File: src/rtl/parity_frame_rx.sv
// Serial frame receiver: start / DATA_W data bits (LSB first) / even parity / stop.
// Reports each frame as good, parity-bad or framing-bad with a one-cycle pulse.
module parity_frame_rx #(
  parameter int DATA_W       = 8,
  parameter int CLKS_PER_BIT = 4
) (
  input  logic              clk,
  input  logic              rst,
  input  logic              rx,
  output logic [DATA_W-1:0] data,
  output logic              valid,
  output logic              parity_err,
  output logic              frame_err,
  output logic              busy
);

  localparam int H  = CLKS_PER_BIT / 2;
  localparam int CW = $clog2(CLKS_PER_BIT + 1);
  localparam int IW = $clog2(DATA_W + 1);
  localparam logic [CW-1:0] CNT_HALF = CW'(H - 1);
  localparam logic [CW-1:0] CNT_BIT  = CW'(CLKS_PER_BIT - 1);
  localparam logic [IW-1:0] IDX_LAST = IW'(DATA_W - 1);

  typedef enum logic [2:0] {
    IDLE      = 3'd0,
    START     = 3'd1,
    DATA      = 3'd2,
    PARITY    = 3'd3,
    STOP      = 3'd4,
    WAIT_IDLE = 3'd5
  } state_t;

  state_t            state, state_n;
  logic [1:0]        sync;
  logic              rx_s;
  logic [CW-1:0]     cnt, cnt_n;
  logic [IW-1:0]     idx, idx_n;
  logic              par, par_n;
  logic              p_bit, p_bit_n;
  logic [DATA_W-1:0] shreg, shreg_n;
  logic [DATA_W-1:0] data_n;
  logic              valid_n, parity_err_n, frame_err_n, busy_n;

  assign rx_s = sync[1];

  // Two-flop synchronizer for the asynchronous serial line
  always_ff @(posedge clk or posedge rst) begin
    if (rst) begin
      sync <= 2'b11;
    end else begin
      sync <= {sync[0], rx};
    end
  end

  // State, counters, datapath and registered outputs
  always_ff @(posedge clk or posedge rst) begin
    if (rst) begin
      state      <= IDLE;
      cnt        <= '0;
      idx        <= '0;
      par        <= 1'b0;
      p_bit      <= 1'b0;
      shreg      <= '0;
      data       <= '0;
      valid      <= 1'b0;
      parity_err <= 1'b0;
      frame_err  <= 1'b0;
      busy       <= 1'b0;
    end else begin
      state      <= state_n;
      cnt        <= cnt_n;
      idx        <= idx_n;
      par        <= par_n;
      p_bit      <= p_bit_n;
      shreg      <= shreg_n;
      data       <= data_n;
      valid      <= valid_n;
      parity_err <= parity_err_n;
      frame_err  <= frame_err_n;
      busy       <= busy_n;
    end
  end

  // Next-state and next-output logic; every sample point restarts cnt
  always_comb begin
    state_n      = state;
    cnt_n        = cnt + 1'b1;
    idx_n        = idx;
    par_n        = par;
    p_bit_n      = p_bit;
    shreg_n      = shreg;
    data_n       = data;
    valid_n      = 1'b0;
    parity_err_n = 1'b0;
    frame_err_n  = 1'b0;

    case (state)
      IDLE: begin
        cnt_n = '0;
        if (!rx_s) begin
          state_n = START;
          idx_n   = '0;
          par_n   = 1'b0;
        end else begin
          state_n = IDLE;
        end
      end
      START: begin
        if (cnt == CNT_HALF) begin
          cnt_n = '0;
          if (rx_s) begin
            state_n = IDLE;
          end else begin
            state_n = DATA;
            idx_n   = '0;
          end
        end else begin
          state_n = START;
        end
      end
      DATA: begin
        if (cnt == CNT_BIT) begin
          cnt_n = '0;
          par_n = par ^ rx_s;
          for (int i = 0; i < DATA_W; i++) begin
            if (idx == IW'(i)) begin
              shreg_n[i] = rx_s;
            end else begin
              shreg_n[i] = shreg[i];
            end
          end
          if (idx == IDX_LAST) begin
            state_n = PARITY;
          end else begin
            idx_n = idx + 1'b1;
          end
        end else begin
          state_n = DATA;
        end
      end
      PARITY: begin
        if (cnt == CNT_BIT) begin
          cnt_n   = '0;
          p_bit_n = rx_s;
          state_n = STOP;
        end else begin
          state_n = PARITY;
        end
      end
      STOP: begin
        if (cnt == CNT_BIT) begin
          cnt_n  = '0;
          data_n = shreg;
          // A low stop bit is a framing error; parity is then meaningless
          if (!rx_s) begin
            frame_err_n = 1'b1;
            state_n     = WAIT_IDLE;
          end else if (p_bit != par) begin
            parity_err_n = 1'b1;
            state_n      = IDLE;
          end else begin
            valid_n = 1'b1;
            state_n = IDLE;
          end
        end else begin
          state_n = STOP;
        end
      end
      WAIT_IDLE: begin
        cnt_n = '0;
        if (rx_s) begin
          state_n = IDLE;
        end else begin
          state_n = WAIT_IDLE;
        end
      end
      default: begin
        state_n = IDLE;
        cnt_n   = '0;
      end
    endcase

    busy_n = (state_n != IDLE);
  end

endmodule

File: config.mk
export PLATFORM = ihp-sg13g2
export DESIGN_NAME = parity_frame_rx
export DESIGN_NICKNAME = d
export VERILOG_FILES = /design/src/rtl/parity_frame_rx.sv
export SDC_FILE = /design/constraint.sdc
export NUM_CORES = 1
export LEC_CHECK = 0
export BUFFER_PORTS_ARGS = -buffer_cell sg13g2_buf_2
export CAP_MARGIN = 20
export CORE_ASPECT_RATIO = 0.7
export CORE_MARGIN = 30
export CORE_UTILIZATION = 25
export CTS_CLUSTER_DIAMETER = 200
export DETAILED_ROUTE_END_ITERATION = 12
export PLACE_DENSITY_LB_ADDON = 0.12
export SLEW_MARGIN = 20
export SYNTH_ARGS = -nofsm -noshare
export SYNTH_HDL_FRONTEND = slang
export SYNTH_SLANG_ARGS = --single-unit
File: constraint.sdc
create_clock -name clk -period 1.22 [get_ports clk]
set_input_delay 0 -clock clk [delete_from_list [all_inputs] [get_ports clk]]
set_output_delay 0 -clock clk [all_outputs]
set_load 0.005 [all_outputs]
==> flow_summary.ini, run 1 <==
[outcome]
run_status = finished, final reports clean

[clock_network]
cts_resized = 0
cts_hold_buf = 1
cts.sinks = 34
clk_latency_ns = 0.23
cts_htree_levels = 3
cts_made_buffers = 9
cts_root_buffer = buf_4
cts_tree = done
cts_setup_buffers = 0
clk_pin_slew_ns = 0.05
cts_buffer_depth = 2

[power_and_ir_drop]
switching_share = 0.2437
power.internal_mw = 2.329
vdd_ir_drop_max_mv = 5.605
p_comb_frac = 0.218
switchingPower_mw = 0.7507
p_seq_frac = 0.597
leakagePower_nw = 501.1
powerDensity_nw_per_um2 = 930.3
clockPowerShare = 0.185

[die]
ios = 15
die_area_sq_um = 28360
num_tap_cells = 0
die_width_microns = 188.8
die_y_microns = 150.2
initial_core_util = 0.2607
design.core.area_sq_um = 11140
rows = 23

[sta]
layout_min_cycle_time_ns = 1.124
max_freq_mhz = 889.4
drv_slew = 0
post-route-period-util = 0.9216
tightestPinTransition_ns = 0.2168
setup_tns_ns = 0
drv_fanout = 0
layout_setup_ws_ns = 0.09569
rsz0062_at_grt = no
setup_viol = 0
hold_viol_final = 0
finClkSkew_ns = 0.007899
worst_slew_margin_rel = 0.9136

[detailed_routing]
wl_metal3_microns = 2705
metal2Wirelength_microns = 2434
vias = 1207
antenna_left = 0
firstDrtPassIters = 4
remaining_drc_errors = 0
routed_wl_microns = 5174
drt_iter0_drc = 33
viasPerCell = 6.158
wl_metal4_microns = 34
routedWlPerCell_microns = 26.40

[global_route]
gr-usage-all-layers = 0.02594
grt_max_degree = 9
overflow = 0
grt_pass1_wl_microns = 8006
grt_pass1_vias = 1302
antenna_found_initial = 0

[critical_path]
worstSetupEndpoint = shreg[1]$_DFFE_PP0P_
start_kind = register
rrSetupSlack_ns = 0.1
crit_path_end_kind = register
r2r_end = shreg[1]$_DFFE_PP0P_
required_ns = 1.33
path_class = reg -> reg
r2r_cells = 5
arrival_ns = 1.23
critPathMaxFanout = 7
regToRegStartpoint = state[0]$_DFF_PP0_
startpoint = state[0]$_DFF_PP0_

[place]
post-place-ws_ns = 0.1002
gp_congestion = 0.4807
io_buffers = 14
dp_hpwl_microns = 3941

[synth]
synth_top_area_share = 0.5734
syn_area_per_cell_sq_um = 19.24
syn-num-nets = 154
syn_area_sq_um = 2905
synth_seq_cells = 34
synth_cells = 151
ys_warn_count = 1
ys_seq_area_frac = 0.5734
ys_types = 29
synth.area.top_cells = dfrbpq_1 57%, mux2_1 11%, nor2_1 3.2%
synth_top_area_cell = dfrbpq_1

[job]
cap_violations = 0

[finish]
antennaDiodeCount = 0
final_common_cell = dfrbpq_1
mostFrequentLayoutCells = 34 x dfrbpq_1, 20 x buf_1, 18 x inv_1
layout.nets = 195
area_delta_synth_final_pct = 13.99
drive_gt1_frac = 0.1429

[worst_hold_path]
hold_path_class = in -> async
## cells in the mapped netlist
master	count
a221oi_1	3
nor4_2	1
or2_2	1
nand2_1	3
nor2b_1	5
nor2_1	13
dfrbpq_1	34
a21o_1	2
nor4_1	2
o21ai_1	9
nand3_1	4
xnor2_1	2
nand3b_1	2
mux2_1	17
buf_1	3
inv_2	1
or3_2	1
and2_1	2
buf_2	2
buf_4	1
nand4_1	6
nand2b_1	3
or4_1	2
a21oi_1	7
inv_1	12
and3_1	2
nor3_1	6
a22oi_1	2
or2_1	3
## worst min-delay path by stage
stage / startpoint / endpoint / slack, ns / depth (start not counted)
after floorplan: rx / sync[0]$_DFF_PP1_ / 0.05 / 1
after global placement: rx / sync[0]$_DFF_PP1_ / 0.12 / 2
after detailed placement: rx / sync[0]$_DFF_PP1_ / 0.11 / 2
after CTS: rst / shreg[7]$_DFFE_PP0P_ / 0.15 / 2
after global routing: rst / shreg[7]$_DFFE_PP0P_ / 0.13 / 2
final: rst / shreg[7]$_DFFE_PP0P_ / 0.13 / 2
## state kept, by name, summed over array words and instances, names as in the netlist
| name | count |
|---|---|
| busy | 1 |
| par | 1 |
| frame_err | 1 |
| data | 8 |
| parity_err | 1 |
| idx | 4 |
| cnt | 3 |
| sync | 2 |
| shreg | 8 |
| p_bit | 1 |
| valid | 1 |
| state | 3 |
## final cells by class
type                       count  area, sq um
clock buffer                   9        130.6
clock inverter                 6        32.66
inverter                      13        72.58
timing repair buffer          36        297.6
multi-input combinational     98         1112
fill                         743         7831
sequential                    34         1666
## routing by layer
metal | share of wire | vias to the layer above | global-route usage
Metal5 | 0 | - | 0
Metal4 | 0.0066 | 0 | 0
Metal3 | 0.52 | 10 | 0.04684
Metal2 | 0.47 | 554 | 0.05816
Metal1 | - | 643 | -
## kinds of logic (layout without fill, tap and decap cells)
logic type / Yosys count / count (layout) / share of synthesized area
AND/OR/NAND/NOR: 56 / 56 / 0.1855
AO/OA/AOI/OAI: 23 / 23 / 0.08118
XOR/XNOR: 2 / 2 / 0.009994
multiplexers: 17 / 17 / 0.1062
buffers and inverters: 19 / 64 / 0.04372
flip-flops: 34 / 34 / 0.5734
## power groups by stage
stage / combinational, mW / clock (mW) / sequential [mW]
CTS: 0.678 / 0.585 / 1.84
global route: 0.757 / 0.625 / 1.85
floorplan: 0.506 / 0 / 1.84
global placement: 0.673 / 0 / 1.86
detailed placement: 0.670 / 0 / 1.86
finish: 0.673 / 0.569 / 1.84
## stage by stage
| step | cells | utilization | power (mW) | area [sq um] | hold WS [ns] |
|---|---|---|---|---|---|
| 6_report | 196 | 0.2972 | 3.081 | 3311 | 0.1347 |
| 5_1_grt | 196 | 0.2972 | 3.234 | 3311 | 0.1332 |
| 4_1_cts | 196 | 0.2972 | 3.101 | 3311 | 0.1495 |
| 3_5_place_dp | 180 | 0.2811 | 2.527 | 3132 | 0.1123 |
| 3_3_place_gp | 180 | 0.2811 | 2.534 | 3132 | 0.1172 |
| 2_1_floorplan | 151 | - | 2.345 | 2905 | 0.05084 |
## worst max-delay path, cell delays in order, from the launching register on
cell	delay [ns]
dfrbpq_1	0.23
or2_1	0.20
nor4_2	0.11
buf_2	0.14
nand4_1	0.15
mux2_1	0.17
Note: power is estimated with default switching activity, not from simulation.
==> inputs of run 2 (changes only) <==
--- a/config.mk
+++ b/config.mk
@@ -13,6 +13,7 @@
 export CTS_CLUSTER_DIAMETER = 200
 export DETAILED_ROUTE_END_ITERATION = 12
 export PLACE_DENSITY_LB_ADDON = 0.12
+export REMOVE_ABC_BUFFERS = 1
 export SLEW_MARGIN = 20
 export SYNTH_ARGS = -nofsm -noshare
 export SYNTH_HDL_FRONTEND = slang
==> constraint.sdc (replaced) <==
create_clock -name clk -period 1 [get_ports clk]
set_input_delay 0 -clock clk [delete_from_list [all_inputs] [get_ports clk]]
set_output_delay 0 -clock clk [all_outputs]
set_load 0.005 [all_outputs]
==> run 2 against run 1 <==
- the flow now finishes with violations (setup timing)
- design area rose by 7.0%
- final cell count rose by 10%
- utilization rose by 2.1 points
- flip-flop and latch count did not move
- sequential power rose by 20%
- critical path depth rose by 1
- via count rose by 6.3%
- clock skew barely moved
- global-route usage rose by 0.17 points
- routed wire length rose by 4.3%
- critical path type unchanged
- largest cell class unchanged
- largest power group unchanged
==> flow_summary.ini, run 2 (synthesis gave the netlist of run 1 again) <==
[clock_network]
cts_root_buffer = buf_4
cts_htree_levels = 3
cts.sinks = 34
clk_latency_ns = 0.23
cts_tree = done
cts_buffer_depth = 2
clk_pin_slew_ns = 0.04
cts_made_buffers = 9

[worst_hold_path]
hold_path_class = in -> async

[detailed_routing]
wl_metal3_microns = 2709
metal2Wirelength_microns = 2642
routedWlPerCell_microns = 24.98
routed_wl_microns = 5396
wl_metal4_microns = 44
viasPerCell = 5.940
remaining_drc_errors = 0
top_layer = Metal4
firstDrtPassIters = 4
drt_iter0_drc = 38
vias = 1283
antenna_left = 0

[global_route]
antenna_found_initial = 0
gr-usage-all-layers = 0.02766
grt_max_degree = 9
grt_pass1_vias = 1435
grt_pass1_wl_microns = 8668
overflow = 0

[sta]
drv_fanout = 0
post-route-period-util = 1.079
drv_slew = 0
setup_viol = 19
layout_setup_ws_ns = -0.07856
hold_viol_final = 0
layout_min_cycle_time_ns = 1.079
worst_slew_margin_rel = 0.9069
finClkSkew_ns = 0.007736
rsz0062_at_grt = yes
tightestPinTransition_ns = 0.2335
max_freq_mhz = 927.2

[die]
ios = 15
die_width_microns = 188.8
design.core.area_sq_um = 11140
die_y_microns = 150.2
initial_core_util = 0.2607
die_area_sq_um = 28360
num_tap_cells = 0
rows = 23

[finish]
drive_gt1_frac = 0.2176
mostFrequentLayoutCells = 34 x dfrbpq_1, 29 x buf_1, 24 x buf_2
top_regs = data x8, shreg x8, idx x4
final_cell_area_sq_um = 3544
final_common_cell = dfrbpq_1
area_delta_synth_final_pct = 21.99
antennaDiodeCount = 0
layout.nets = 215

[critical_path]
r2r_cells = 6
arrival_ns = 1.18
regToRegStartpoint = cnt[2]$_DFF_PP0_
r2r_end = data[2]$_DFFE_PP0P_
path_class = reg -> reg
start_kind = register
crit_path_end_kind = register
critPathMaxFanout = 7
required_ns = 1.10
rrSetupSlack_ns = -0.08

[job]
cap_violations = 0

[power_and_ir_drop]
power.total_mw = 3.916
leakagePower_nw = 488.8
vdd_ir_drop_max_mv = 6.418
powerDensity_nw_per_um2 = 1105

[outcome]
run_status = finished, violations left
violations = setup timing

[place]
io_buffers = 14
dpl_cell_area_sq_um = 3268
gp_congestion = 0.4789
dp_hpwl_microns = 4234
==> run 2: changes by cell type in the layout (fill, tap and decap cells not counted), moves of 2 or more <==
cell    before  now
buf_1       20   29
buf_2       15   24
nor2_1      13    9
nor2_2       0    4
buf_8        0    2
nor3_1       6    4
nor3_2       0    2
==> run 2: layer usage <==
metal | global-route usage | vias to the layer above
Metal1 | - | 683
Metal2 | 0.06169 | 592
Metal3 | 0.04986 | 8
Metal4 | 0.0004807 | 0
Metal5 | 0 | -
==> run 2: worst max path at each step <==
stage	start	endpoint	slack, ns	cells past startpoint
after floorplan	cnt[1]$_DFF_PP0_	shreg[5]$_DFFE_PP0P_	-0.21	4
after global routing	cnt[2]$_DFF_PP0_	idx[1]$_DFFE_PP0P_	-0.17	5
after detailed placement	cnt[2]$_DFF_PP0_	idx[1]$_DFFE_PP0P_	-0.12	5
final	cnt[2]$_DFF_PP0_	data[2]$_DFFE_PP0P_	-0.08	6
after CTS	cnt[2]$_DFF_PP0_	idx[1]$_DFFE_PP0P_	-0.09	5
after global placement	cnt[1]$_DFF_PP0_	idx[1]$_DFFE_PP0P_	-0.10	5
==> run 2: where the power goes <==
group	internal, mW	switching [mW]
Sequential	2.14	0.0664
Combinational	0.473	0.573
Clock	0.347	0.318
Total	2.96	0.958
==> run 2: final cells by class <==
type / instances / area (sq um)
fill: 742 / 7599
multi-input combinational: 98 / 1150
timing repair buffer: 56 / 491.7
clock inverter: 6 / 32.66
sequential: 34 / 1666
inverter: 13 / 72.58
clock buffer: 9 / 130.6
==> run 2: stage by stage <==
step / hold WS (ns) / util / setup WS [ns] / cells / TNS, ns
after detailed placement: 0.1119 / 0.2933 / -0.1182 / 197 / -1.405
after floorplan: 0.05084 / - / -0.2059 / 145 / -2.113
after global routing: 0.1101 / 0.3180 / -0.1718 / 216 / -3.197
final: 0.1129 / 0.3180 / -0.07856 / 216 / -0.7819
after CTS: 0.1111 / 0.3138 / -0.08535 / 215 / -0.9716
after global placement: 0.1129 / 0.2933 / -0.1002 / 197 / -0.6950
==> run 2: repair_timing <==
| item | in CTS | in global routing |
|---|---|---|
| pin swaps | 16 | 6 |
| hold buffers | 1 | 0 |
| endpoints found under the hold margin | 1 | 0 |
| endpoints found under the setup margin | 26 | 29 |
| setup buffers | 2 | 2 |
| resized for setup | 9 | 6 |
==> run 2: critical path, cell delays in order (launching register included) <==
cell	delay (ns)
dfrbpq_1	0.18
nand3b_1	0.14
buf_2	0.12
buf_1	0.08
buf_8	0.08
or2_2	0.21
mux2_1	0.16
